==> src/rtl/dro_bank_sequencer.sv <==
// ============================================================================
// Module   : dro_bank_sequencer
// Brief    : Two-port round-robin command sequencer driving a bank of DRO cells
//            by set/reset toggles; returns read data from output-line toggles.
//            Optional shadow consistency checker: DRO_SEQ_SHADOW_CHECK_EN.
// Revision : 1.0
// ============================================================================
`default_nettype none

module dro_bank_sequencer #(
    parameter int CELLS   = 4,
    parameter int AW      = 2,
    parameter int GAP     = 2,
    parameter int RD_WAIT = 3
) (
    input  logic             clk,
    input  logic             reset,
    input  logic             a_valid,
    output logic             a_ready,
    input  logic             a_op,
    input  logic [AW-1:0]    a_addr,
    input  logic             b_valid,
    output logic             b_ready,
    input  logic             b_op,
    input  logic [AW-1:0]    b_addr,
    output logic             rsp_valid,
    output logic             rsp_src,
    output logic             rsp_data,
    output logic [CELLS-1:0] set_o,
    output logic [CELLS-1:0] reset_o,
    input  logic [CELLS-1:0] out_i,
    output logic             err_o
);

    localparam int CNT_MAX = (GAP > RD_WAIT) ? GAP : RD_WAIT;
    localparam int CW      = (CNT_MAX > 1) ? $clog2(CNT_MAX) : 1;

    typedef enum logic [1:0] {
        IDLE      = 2'd0,
        GAP_WAIT  = 2'd1,
        RD_WAIT_S = 2'd2,
        RESP      = 2'd3
    } state_t;

    state_t           state_q, state_d;
    logic             last_b_q, last_b_d;
    logic             src_q, src_d;
    logic [AW-1:0]    addr_q, addr_d;
    logic [CW-1:0]    cnt_q, cnt_d;
    logic [CELLS-1:0] set_q, set_d;
    logic [CELLS-1:0] rsto_q, rsto_d;
    logic [CELLS-1:0] out_ref_q, out_ref_d;
    logic             rsp_data_q, rsp_data_d;

    logic             w_idle, w_grant_a, w_grant_b, w_hs, w_sample, w_rd_bit;
    logic             w_in_op;
    logic [AW-1:0]    w_in_addr;
    logic [CELLS-1:0] w_sel_in, w_sel_q;

    // A wins unless B is also valid and A was the last one served.
    assign w_idle    = (state_q == IDLE);
    assign w_grant_a = a_valid && (!b_valid || last_b_q);
    assign w_grant_b = b_valid && !w_grant_a;
    assign w_hs      = w_idle && (a_valid || b_valid);
    assign w_in_op   = w_grant_a ? a_op   : b_op;
    assign w_in_addr = w_grant_a ? a_addr : b_addr;

    assign a_ready   = w_idle && w_grant_a && !reset;
    assign b_ready   = w_idle && w_grant_b && !reset;

    // One-hot decodes; addresses beyond CELLS decode to all-zero (no pulse).
    for (genvar c = 0; c < CELLS; c++) begin : g_sel
        assign w_sel_in[c] = (w_in_addr == AW'(c));
        assign w_sel_q[c]  = (addr_q    == AW'(c));
    end

    assign w_sample = (state_q == RD_WAIT_S) && (cnt_q == '0);
    assign w_rd_bit = |((out_i ^ out_ref_q) & w_sel_q);

    always_comb begin
        state_d    = state_q;
        last_b_d   = last_b_q;
        src_d      = src_q;
        addr_d     = addr_q;
        cnt_d      = cnt_q;
        set_d      = set_q;
        rsto_d     = rsto_q;
        out_ref_d  = out_ref_q;
        rsp_data_d = rsp_data_q;
        case (state_q)
            IDLE: begin
                out_ref_d = out_i;
                if (w_hs) begin
                    last_b_d = !w_grant_a;
                    src_d    = !w_grant_a;
                    addr_d   = w_in_addr;
                    if (!w_in_op) begin
                        set_d   = set_q ^ w_sel_in;
                        cnt_d   = CW'(GAP - 1);
                        state_d = GAP_WAIT;
                    end else begin
                        rsto_d  = rsto_q ^ w_sel_in;
                        cnt_d   = CW'(RD_WAIT - 1);
                        state_d = RD_WAIT_S;
                    end
                end
            end
            GAP_WAIT: begin
                if (cnt_q == '0) state_d = IDLE;
                else             cnt_d   = cnt_q - CW'(1);
            end
            RD_WAIT_S: begin
                if (w_sample) begin
                    rsp_data_d = w_rd_bit;
                    state_d    = RESP;
                end else begin
                    cnt_d = cnt_q - CW'(1);
                end
            end
            RESP:    state_d = IDLE;
            default: state_d = IDLE;
        endcase
    end

    always_ff @(posedge clk or posedge reset) begin
        if (reset) begin
            state_q    <= IDLE;
            last_b_q   <= 1'b1;
            src_q      <= 1'b0;
            addr_q     <= '0;
            cnt_q      <= '0;
            set_q      <= '0;
            rsto_q     <= '0;
            out_ref_q  <= '0;
            rsp_data_q <= 1'b0;
        end else begin
            state_q    <= state_d;
            last_b_q   <= last_b_d;
            src_q      <= src_d;
            addr_q     <= addr_d;
            cnt_q      <= cnt_d;
            set_q      <= set_d;
            rsto_q     <= rsto_d;
            out_ref_q  <= out_ref_d;
            rsp_data_q <= rsp_data_d;
        end
    end

    assign set_o     = set_q;
    assign reset_o   = rsto_q;
    assign rsp_valid = (state_q == RESP);
    assign rsp_src   = src_q;
    assign rsp_data  = rsp_data_q;

`ifdef DRO_SEQ_SHADOW_CHECK_EN
    logic [CELLS-1:0] shadow_q, shadow_d;
    logic             err_q, err_d;
    logic             idle_seen_q;

    // Shadow clears at sample time so the read compares against the pre-read value.
    // Stray detection skips the first IDLE cycle, where out_ref still holds the pre-read level.
    always_comb begin
        shadow_d = shadow_q;
        err_d    = err_q;
        if (w_hs && !w_in_op) shadow_d = shadow_q | w_sel_in;
        if (w_sample) begin
            shadow_d = shadow_q & ~w_sel_q;
            if (w_rd_bit != |(shadow_q & w_sel_q)) err_d = 1'b1;
        end
        if (w_idle && idle_seen_q && (out_i != out_ref_q)) err_d = 1'b1;
    end

    always_ff @(posedge clk or posedge reset) begin
        if (reset) begin
            shadow_q    <= '0;
            err_q       <= 1'b0;
            idle_seen_q <= 1'b0;
        end else begin
            shadow_q    <= shadow_d;
            err_q       <= err_d;
            idle_seen_q <= w_idle;
        end
    end

    assign err_o = err_q;
`else
    assign err_o = 1'b0;
`endif

endmodule

`default_nettype wire

==> config.mk <==
export PLATFORM = asap7
export DESIGN_NAME = dro_bank_sequencer
export DESIGN_NICKNAME = d
export VERILOG_FILES = /design/src/rtl/dro_bank_sequencer.sv
export SDC_FILE = /design/constraint.sdc
export NUM_CORES = 1
export LEC_CHECK = 0
export BUFFER_PORTS_ARGS = -buffer_cell BUFx4_ASAP7_75t_R
export CAP_MARGIN = 25
export CELL_PAD_IN_SITES_DETAIL_PLACEMENT = 1
export CELL_PAD_IN_SITES_GLOBAL_PLACEMENT = 1
export CORE_MARGIN = 1
export CORE_UTILIZATION = 44
export CORNER = BC
export CTS_BUF_LIST = BUFx16f_ASAP7_75t_R
export DETAILED_ROUTE_END_ITERATION = 10
export HOLD_SLACK_MARGIN = 3.0
export PLACE_DENSITY_LB_ADDON = 0.3
export SLEW_MARGIN = 20
export SYNTH_ARGS = -nofsm -noshare
export SYNTH_HDL_FRONTEND = slang
export SYNTH_SLANG_ARGS = --single-unit
==> constraint.sdc <==
# times in ps, capacitances in fF
create_clock -name clk -period 190 [get_ports clk]
set_clock_uncertainty 10 [all_clocks]
set_input_delay 47.5 -clock clk [delete_from_list [all_inputs] [get_ports clk]]
set_output_delay 47.5 -clock clk [all_outputs]
set_load 5 [all_outputs]
# Word-level counts from Yosys, hierarchy flattened
# Cells that the tools add are included.
[totals] out_inout_bits=14 register_bits=21 input_bits=14
[classes] add_sub_neg=1 eq_ne=14 bitwise=5 n_reduce_logical=25 mux=10
[ops] operator="2-to-1 mux 2 bit" count=7
[ops] operator="equality test 2 bit, second input constant" count=6
[ops] operator="XOR 4 bit" count=3
[ops] operator="AND reduction 3 bit" count=3
[ops] operator="logical AND 1 bit" count=8
[ops] operator="logical NOT 2 bit" count=4
[ops] operator="!= test 2 bit, second input constant" count=4
[ops] operator="case mux 2 bit (4 select lines)" count=1
[ops] operator="equality test 2 x 1 -> 1 bit, second input constant" count=3
[ops] operator="case mux 2 bit (3 select lines)" count=1
[ops] operator="AND 4 bit" count=1
[ops] operator="AND reduction 2 bit" count=2
[ops] operator="AND reduction 4 bit" count=1
[ops] operator="OR reduction 4 bit" count=1
[ops] operator="logical NOT 1 bit" count=3
[ops] operator="nonzero test 3 bit" count=1
[ops] operator="logical OR 1 bit" count=2
[ops] operator="!= test 2 x 1 -> 1 bit, second input constant" count=1
[ops] operator="subtractor 2 x 1 -> 2 bit, second input constant" count=1
[ops] operator="2-to-1 mux 1 bit" count=1
[ops] operator="inverter 1 bit" count=1

# Depth between registers and ports, before layout
# Gate-level depths: netlist of the first run.
[logic_depth] ltp_word=7 depth_mapped=7 depth_no_buf=5

# Worst setup path before layout of the first run
# Ideal clock, no wire load.
[synth_path] path_kind="reg2out" start="register state_q[0]" end="output a_ready" t_arrival_ps=121.5 n_path_buf=2 required_time_ps=132.5 stages_incl_launch_ff=6 slack_ps=11.0 path_cell_list="DFFASRHQNx1 BUFx6f NAND2x2 BUFx6f NOR2x1 AND3x1"
[synth_between] elab_chain_cells=3
[synth_rtl] item="start: declaration" line="45" text="state_t state_q, state_d;"
[synth_rtl] item="start signal: assignment" line="137" text="state_q <= state_d;"
[synth_rtl] item="logical NOT 2 bit" line="61" text="assign w_idle = (state_q == IDLE);"
[synth_rtl] item="logical AND 1 bit (2 in a row)" line="68" text="assign a_ready = w_idle && w_grant_a && !reset;"
[synth_rtl] item="end: declaration" line="19" text="output logic a_ready,"
# Every way passes these cells.

# Worst setup path after layout of the first run
[layout_path] start="register last_b_q" end="register rsto_q[3] (netlist: reset_o[3])"
[layout_between] elab_chain_cells=5 word_cells_on_any_way=7 cone_classes="1 x eq/ne; 2 x mux; 1 x bitwise; 3 x reduce/logical"
[layout_rtl] item="start: declaration" line="46" text="logic last_b_q, last_b_d;"
[layout_rtl] item="start signal: assignment" line="138" text="last_b_q <= last_b_d;"
[layout_rtl] item="logical OR 1 bit (*)" line="62" text="assign w_grant_a = a_valid && (!b_valid || last_b_q);"
[layout_rtl] item="logical AND 1 bit (*)" line="62"
[layout_rtl] item="2-to-1 mux 2 bit" line="66" text="assign w_in_addr = w_grant_a ? a_addr : b_addr;"
[layout_rtl] item="equality test 2 bit" line="73" text="assign w_sel_in[c] = (w_in_addr == AW'(c));"
[layout_rtl] item="XOR 4 bit" line="102" text="rsto_d = rsto_q ^ w_sel_in;"
[layout_rtl] item="end signal: assignment" line="143" text="rsto_q <= rsto_d;"
[layout_rtl] item="end: declaration" line="51" text="logic [CELLS-1:0] rsto_q, rsto_d;"
# Mark *: on every way between the ends. The rest lies on a longest branch, timed or not.
# A chain may end at the register's enable or synchronous reset.

==> results of run 1 <==
-- power by group through the flow --
stage	combinational (W)	sequential [W]	clock [W]
final	0.000672	0.000382	0.000207
after global routing	0.000698	0.000389	0.000214
after CTS	0.000637	0.000383	0.000209
after detailed placement	0.000613	0.000386	0
after global placement	0.000604	0.000381	0
after floorplan	0.000510	0.000372	0
-- per-layer routing --
layer	vias up	wire length, um	GRT usage [%]	part of all wire (%)
M1	515	-	-	-
M2	748	138	14.3	36
M3	70	200	12.7	52
M4	14	33	2.25	8.6
M5	0	13	1.95	3.4
M6	0	0	0	0
M7	-	0	0	0
-- cells in the final DEF (no fill, tap or decap), drive strengths merged, types with 3 or more instances in the layout --
cell,n
OAI21,3
AO21,10
BUF,47
XOR2,3
OA211,4
INV,19
OA21,9
DFFASRHQN,21
XNOR2,10
NAND2,12
AND2,3
AND4,4
AND3,15
AOI21,5
TIEHI,21
NOR2,4
-- worst max-delay path, cell delays in order, from the launching register on --
cell and delay (ps):
DFFASRHQNx1 48, NAND2x2 19, BUFx6f 16, BUFx6f 13, AND4x1 22, AO21x1 15, AND3x2 22, XNOR2x1 16
-- sequential cells by signal, summed over array words and instances (netlist names) --
register	flops
cnt_q	2
addr_q	2
out_ref_q	4
rsp_src	1
set_o	4
last_b_q	1
state_q	2
reset_o	4
rsp_data	1
-- cell families (layout without fill, tap and decap cells) --
kind of cell | Yosys count | after routing
and+or+nand+nor | 40 | 40
AOI/OAI and AO/OA | 31 | 31
buffers and inverters | 24 | 66
DFF | 21 | 21
xor gates and xnor gates | 13 | 13
other | 2 | 22
-- final timing paths --
path	startpoint	end	slack [ps]	cells past startpoint
worst min register to register	set_o[0]	set_o[0]	30	1
worst max-delay path	last_b_q	reset_o[3]	-7	7
min in group clk	set_o[0]	set_o[0]	30	1
worst max register to register	last_b_q	reset_o[3]	-7	7
worst min-delay path	reset	rsp_src	25	2
max in group asynchronous	reset	reset_o[3]	100	3
-- final cells by class --
type                    count  area share (%)
clock buffers               3            3.71
clock inverters             1           0.168
inverters                  18            3.14
multi-input cells          84            36.2
flip-flops and latches     21            30.7
well taps                  46            5.17
tie cells                  22            3.71
repair buffers             44            17.2
-- repair_timing --
action,4_1_cts,5_1_grt
setup buffers,4,6
resized for setup,6,5
cloned,0,0
pin swaps,10,11
setup endpoints to repair,2,14
-- through the flow --
stage	TNS (ps)	instance area (sq um)	util [%]
floorplan	0	19.8	-
global placement	-4.92	23.7	58.9
detailed placement	-22.6	23.7	58.9
CTS	-60.9	25.2	62.7
global route	-100	26.0	64.5
finish	-60.4	26.0	64.5
==> results.md, run 1 <==
* PwrDens at 48600 nW/um^2
* Worst-Margin Slew at 46.6 ps
* Gr usage total at 6.41%
* Antenna viol nets, final at 0
* Failing checks: negative setup slack
* Slew HR at 85.4%
* Antenna Cells at 0
* CTS sink count at 21
* Vias in the first global route at 1328
* Largest family of logic cells by synthesized area: simple AND/OR/NAND/NOR gates
* Worst hold slack at 24.6 ps
* Count leader, synth: DFFASRHQNx1
* Largest net degree at the start of global routing at 16
* Clock Tree Buf Depth at 2
* Die Span Y at 8.55 um
* Port Buffer Count at 26
* Worst-path clk slew at 9 ps
* CP Max Fanout at 6
* Count of warnings emitted by yosys at 1
* Switching power total at 0.000464 W
* Routed via count divided by cell count at 5.64
* Total power at 0.00126 W
* Setup Crit Path Kind: reg2reg
* First-pass GRT wire length at 620 um
* Register area at 7.96 sq um
* Int Pwr at 0.000797 W
* Final std cells w/o fill at 239
* DR WL/cell at 1.61 um
* #FFs+latches synth at 21
* GP Congestion at 0.480
* Area fraction in compound gates after synthesis at 17.0%
* Sequential Power Share at 30.3%
* Global route total overflow at 0
* Part of the power in combinational logic at 53.3%
* Hold_buf cts at 0
* Core Footprint at 40.2 sq um
* Clock Power Share at 16.4%
* Iteration-0 DRC count of the detailed router at 28
* Max-capacitance violation count at 0
* Fillers at 314
* Status: finished, violations left
* Slew Limit Fails at 0
* Via count at 1347
* Worst skew pair latency at 28 ps
* Initial Util at 47.0%
* Final worst path period share at 104%
* Leak pwr at 15.0 nW
* Simple-gate share of the synthesized area at 20.5%
* Fraction of layout instances using a drive strength above 1 at 40.9%
* Maximum vdd drop at 13400 uV
* Worst min path class: in2async
* Area contributors post-synth: DFFASRHQNx1, XNOR2x1, OA21x2
* Nets at 208
* Yosys cell types at 26
* Minimum clock period at 197 ps
* Die area at 73.2 sq um
* Sw frac at 36.8%
* # IOs at 28
* Avg Inst Size Synth at 0.144 sq um
* Hpwl dp at 297 um
* Die width at 8.55 um
* Ys flop type: DFFASRHQNx1
* Fmax at 5070 MHz
* Critical path required time at 193 ps
* DP Cell Count at 225
* Syn Inst Count at 131
* Worst setup EP type: flop
* Layout area overhead at 37.4%
* Asr flop ratio synth at 100%
* DP Worst Slack at -2.68 ps
* CTS H-tree lvls at 1
* Placement Rows at 23
* Unrepaired setup endpoints after global routing: true
* Mapped Area at 18.9 sq um
* Xor and xnor fraction of the mapped netlist area at 11.7%
* Synth cell count leaders: DFFASRHQNx1, INVx1, AND3x1
* Hold Fails Final Rpt at 0
* Final WS setup at -7.16 ps
* Area share of the largest cell type after synthesis at 42.1%
* Sequential area share after synthesis at 42.1%
* Adder-Cell Fraction of Synth Area at 0%
* Post-synth top area cell: DFFASRHQNx1
* Routed WL at 385 um
* CP arrival at 201 ps
* # setup viols final at 10
* DR pass1 iterations at 2
* CTS Root Cell: BUFx16f
* Crit path launch type: flop
* Num CTS Buffers at 3
* Area of the multi-input gates at 9.40 sq um
* CTS tree: done
* # DRC at 0
(Power assumes the default switching activity.)
==> run 2, diff against run 1 <==
clock period = 210 ps   (was 190 ps; I/O delays follow)
==> run 2 against run 1 <==
  * The flow now finishes without violations
  * Worst setup slack improved by 11 ps
  * First-iteration DRC count increased by 32%
  * Die area unchanged
  * Wire length decreased by 4.2%
  * Global-route usage decreased by 0.051 points
  * Non-clock buffer count decreased by 8
  * Combinational power decreased by 15%
==> results.md, run 2 (synthesis results as in run 1) <==
* Core Footprint at 40.2 sq um (unchanged)
* Largest net degree at the start of global routing at 16 (unchanged)
* Antenna Cells at 0 (unchanged)
* Register area at 7.96 sq um (unchanged)
* CP max stage delay at 48 ps (about the same)
* Crit path launch type: flop
* Worst setup EP type: primary output
* Global route total overflow at 0 (unchanged)
* Placed standard-cell area at 23.5 sq um (-0.74%)
* Leading cell type in the layout, fill and taps excluded: BUFx4
* Routed WL at 369 um (-4.2%)
* Clock Tree Buf Depth at 2 (unchanged)
* CP cell instances: NAND2x2, NAND2x2, AND3x1, BUFx4
* CP Max Fanout at 4 (-2)
* Fraction of layout instances using a drive strength above 1 at 38.4% (-2.6 points)
* CTS tree: done
* Commonest non-fill, non-tap cells in the layout: BUFx4, DFFASRHQNx1, TIEHIx1
* Num CTS Buffers at 3 (unchanged)
* Placement Rows at 23 (unchanged)
* Port Buffer Count at 26 (unchanged)
* Slew HR at 85.0% (-0.41 points)
* # setup viols final at 0 (-10)
* Worst skew pair latency at 29 ps (about the same)
* Status: finished clean
* Slowest cell on crit path: DFFASRHQNx1
* # DRC at 0 (unchanged)
* CTS resizes at 0 (-6)
* Slew Limit Fails at 0 (unchanged)
* Routed via count divided by cell count at 5.70 (+1.2%)
* Final worst path period share at 98.1%
* Area of the multi-input gates at 9.29 sq um (-1.2%)
* First-pass GRT wire length at 608 um (-1.9%)
* Worst-path clk slew at 9 ps (about the same)
* Total power at 0.00111 W (-12%)
* Gr usage total at 6.36% (-0.051 points)
* Iteration-0 DRC count of the detailed router at 37 (+32%)
* CTS Root Cell: BUFx16f
* Unrepaired setup endpoints after global routing: false
* CP arrival at 143 ps (-57 ps)
* Hold Fails Final Rpt at 0 (unchanged)
* Via count at 1317 (-2.2%)
* Max-capacitance violation count at 0 (unchanged)
* Minimum clock period at 206 ps
* Hpwl dp at 301 um (+1.3%)
* CTS sink count at 21 (unchanged)
* DR pass1 iterations at 2 (unchanged)
* Die area at 73.2 sq um (unchanged)
* Die width at 8.55 um (unchanged)
* DR WL/cell at 1.60 um (-0.84%)
* Die Span Y at 8.55 um (unchanged)
* Fin area at 24.9 sq um (-4.0%)
* Worst-Margin Slew at 47.9 ps (+1.30 ps)
* CP most frequent cell: NAND2x2
* Fillers at 297 (-5.4%)
* Final TNS setup at 0 ps (+60.4 ps)
* CP Buf/Inv Count at 1 (-1)
* Worst min path class: reg2reg
* Layout area overhead at 31.9%
* Critical path required time at 148 ps (-46 ps)
* # IOs at 28 (unchanged)
* Setup Crit Path Kind: reg2out
* GP Congestion at 0.492 (+2.5%)
* Antenna viol nets, final at 0 (unchanged)
* Leak pwr at 13.7 nW (-8.3%)
* Nets at 200 (-3.8%)
* Top delay family on crit path: flip-flops
* PwrDens at 44500 nW/um^2 (-8.4%)
* Maximum vdd drop at 11100 uV (-17%)
* Vias in the first global route at 1317 (-0.83%)
* CTS H-tree lvls at 1 (unchanged)
* Final core occ at 61.9% (-2.6 points)
* Fmax at 4850 MHz
* Initial Util at 47.0% (unchanged)
run 2: cell count changes in the layout (fill, tap and decap cells not counted):
cell    change
AND3x2      +1
AND3x4      -1
AO21x1      +1
AO21x2      -1
BUFx3       -5
BUFx4       +3
BUFx4f      -2
BUFx6f      -4
INVx1       -1
INVx2       +1
run 2: path summary, 6_finish.rpt:
check | cells after the start | from | end | slack [ps]
max | 4 | last_b_q | b_ready | 4
min | 1 | reset_o[3] | reset_o[3] | 30
max reg2reg | 6 | last_b_q | reset_o[2] | 18
min reg2reg | 1 | reset_o[3] | reset_o[3] | 30
max in group asynchronous | 3 | reset | set_o[1] | 114
min in group asynchronous | 2 | reset | rsp_src | 30
run 2: final cells by class:
| class | instances | area share, % |
|---|---|---|
| clock inverters | 1 | 0.234 |
| inverters | 18 | 3.28 |
| clock buffers | 3 | 3.86 |
| tie cells | 22 | 3.86 |
| repair buffers | 36 | 14.2 |
| multi-input cells | 84 | 37.3 |
| flip-flops and latches | 21 | 31.9 |
| well taps | 46 | 5.38 |
run 2: routing by layer:
layer / vias up / track usage [%] / wire length, um
M1: 502 / - / -
M3: 63 / 12.9 / 187
M6: 0 / 0 / 0
M4: 16 / 2.19 / 27
M5: 0 / 2.23 / 12
M7: - / 0 / 0
M2: 736 / 13.6 / 141
run 2: power by group:
group          switching [W]  leakage [nW]  internal (W)
Combinational       0.000280          10.2      0.000293
Sequential         0.0000742          2.52      0.000271
Clock              0.0000590          1.01      0.000132
run 2: what timing repair did:
item	CTS	global route
cloned	0	0
hold buffers	0	0
setup endpoints to repair	2	2
endpoints found under the hold margin	0	0
pin swaps	1	1
setup buffers	2	2
run 2: through the flow:
| stage | setup slack [ps] | std cells | hold WS (ps) |
|---|---|---|---|
| after floorplan | 26.0 | 151 | 28.2 |
| after global placement | 9.57 | 223 | 29.1 |
| after detailed placement | 5.87 | 223 | 29.9 |
| after CTS | 3.21 | 229 | 29.9 |
| after global routing | 0.568 | 231 | 30.8 |
| final | 4.02 | 231 | 29.8 |
==> run 3, diff against run 2 <==
REMOVE_ABC_BUFFERS = 1   (was not set)
SKIP_CTS_REPAIR_TIMING = 1   (was not set)
TNS_END_PERCENT = 100   (was not set)
==> run 3 against run 2 <==
  * Die area did not move
  * Utilization fell by 0.47 points
  * Via count fell by 1.9%
  * Worst hold slack got worse by 0.15 ps
  * Cell count fell by 0.87%
  * Final area fell by 0.76%
  * Sequential power barely moved
  * Largest power group unchanged
  * Combinational power fell by 3%
  * Clock power barely moved
==> results.md, run 3 (synthesis results as in run 1) <==
* Status: finished clean
* Initial Util at 47.0% (unchanged)
* Layout area overhead at 30.9%
* Iteration-0 DRC count of the detailed router at 24 (-35%)
* Clock Tree Buf Depth at 2 (unchanged)
* Worst-path clk slew at 10 ps (about the same)
* Worst hold slack at 29.6 ps (-0.152 ps)
* DR WL/cell at 1.56 um (-2.4%)
* Die area at 73.2 sq um (unchanged)
* Area of the multi-input gates at 9.29 sq um (unchanged)
* Worst Hold End: reset_o[2]
* CP Buf/Inv Count at 1 (unchanged)
* Hpwl dp at 279 um (-7.2%)
* Slew Limit Fails at 0 (unchanged)
* CP max stage delay at 49 ps (about the same)
* Cell depth of the worst flop-to-flop path at 6 (unchanged)
* Placement Rows at 23 (unchanged)
* CTS tree: done
* CP Max Fanout at 5 (+1)
* Global route total overflow at 0 (unchanged)
* Worst setup EP type: primary output
* Routed WL at 357 um (-3.3%)
* Worst R2R End: set_o[2]
* Maximum vdd drop at 10700 uV (-3.1%)
* Minimum clock period at 207 ps (+1.27 ps)
* Num CTS Buffers at 3 (unchanged)
* Nets at 198 (-1.0%)
* Int Pwr at 0.000684 W (-1.7%)
* Worst flop-to-flop path startpoint: last_b_q
* Switching power total at 0.000410 W (-0.74%)
* First-pass GRT wire length at 592 um (-2.6%)
* Core Footprint at 40.2 sq um (unchanged)
* Reg2reg setup slack at 17 ps (about the same)
* Gr usage total at 6.15% (-0.21 points)
* Worst skew pair latency at 29 ps (about the same)
* Leak pwr at 13.6 nW (-1.2%)
* CTS sink count at 21 (unchanged)
* Via count at 1292 (-1.9%)
* Worst min path class: reg2reg
* Die Span Y at 8.55 um (unchanged)
* Sequential Power Share at 31.5% (+0.4 points)
* Fraction of layout instances using a drive strength above 1 at 37.2% (-1.2 points)
* Port Buffer Count at 26 (unchanged)
* Final worst path period share at 98.7% (+0.61 points)
* Fin area at 24.7 sq um (-0.76%)
* Worst-Margin Slew at 90.0 ps (+42.1 ps)
* DR pass1 iterations at 2 (unchanged)
* Final TNS setup at 0 ps (unchanged)
* Crit path launch type: flop
* Top delay family on crit path: flip-flops
* Setup Crit Path Kind: reg2out
* Hold Fails Final Rpt at 0 (unchanged)
* Hold depth at 1 (unchanged)
* GP Congestion at 0.502 (+2.0%)
* Sw frac at 37.5% (+0.21 points)
* PwrDens at 44300 nW/um^2 (-0.56%)
* Placed standard-cell area at 23.5 sq um (unchanged)
* Clock Power Share at 17.4% (+0.2 points)
* Fmax at 4830 MHz (-0.61%)
* Part of the power in combinational logic at 51.0% (-0.7 points)
* Register area at 7.96 sq um (unchanged)
* Slowest cell on crit path: DFFASRHQNx1
* Antenna viol nets, final at 0 (unchanged)
* # setup viols final at 0 (unchanged)
* Fillers at 288 (-3.0%)
* Largest net degree at the start of global routing at 15 (-1)
* CTS H-tree lvls at 1 (unchanged)
* # IOs at 28 (unchanged)
* Commonest non-fill, non-tap cells in the layout: BUFx4, DFFASRHQNx1, TIEHIx1
* Vias in the first global route at 1287 (-2.3%)
* Max-capacitance violation count at 0 (unchanged)
* Slew HR at 71.9% (-13 points)
* Antenna Cells at 0 (unchanged)
* Hold Crit Start: reset_o[2]
* Routed via count divided by cell count at 5.64 (-1.0%)
* CP arrival at 145 ps (about the same)
* CP most frequent cell: NAND2x2
* Leading cell type in the layout, fill and taps excluded: BUFx4
* Critical path required time at 148 ps (about the same)
* Die width at 8.55 um (unchanged)
* CTS Root Cell: BUFx16f
* CP cell instances: NAND2x2, NAND2x2, AND3x1, BUFx4
* # DRC at 0 (unchanged)
## run 3: cell count changes in the layout (fill, tap and decap cells not counted)
cell	before	now
BUFx3	10	8
INVx1	17	18
INVx2	1	0
## run 3: layout make-up
class	instances	share of cell area (%)
tie cells	22	3.89
inverters	18	3.30
well taps	46	5.42
repair buffers	34	13.6
flip-flops and latches	21	32.2
clock buffers	3	3.89
clock inverters	1	0.177
multi-input cells	84	37.6
## run 3: worst reg2reg max path, stage by stage (launching register included)
cell and delay (ps):
DFFASRHQNx1 50, NAND2x2 19, BUFx3 20, AND4x1 25
AO21x1 15, AND3x2 23, XNOR2x1 16
## run 3: power groups by stage
stage          Clock [W]  Sequential, W  Combinational, W
2_1_floorplan          0       0.000351          0.000403
3_3_place_gp           0       0.000345          0.000543
3_5_place_dp           0       0.000350          0.000548
4_1_cts         0.000190       0.000347          0.000552
5_1_grt         0.000196       0.000351          0.000581
6_report        0.000191       0.000345          0.000558
## run 3: metal layers
layer,share of wire (%),global-route usage [%],vias to the layer above,wire (um)
M6,0,0,0,0
M1,-,-,494,-
M5,2.5,1.89,0,9
M2,41,13.9,731,145
M4,5.3,2.08,14,19
M3,51,12.1,53,182
M7,0,0,-,0
## run 3: how the worst max path moves through the flow
stage	start	to	cells past startpoint
floorplan	state_q[0]	a_ready	3
global placement	b_valid	set_o[0]	7
detailed placement	b_valid	reset_o[0]	7
CTS	last_b_q	b_ready	4
global route	last_b_q	b_ready	4
finish	last_b_q	b_ready	4
## run 3: metrics by stage
stage | power (W) | std cells | util [%] | setup slack, ps
6_report | 0.00109 | 229 | 61.4 | 2.75
5_1_grt | 0.00113 | 229 | 61.4 | -0.793
4_1_cts | 0.00109 | 227 | 61.0 | -2.21
3_5_place_dp | 0.000898 | 223 | 58.5 | 7.20
3_3_place_gp | 0.000888 | 223 | 58.5 | 9.74
2_1_floorplan | 0.000754 | 145 | - | 15.9
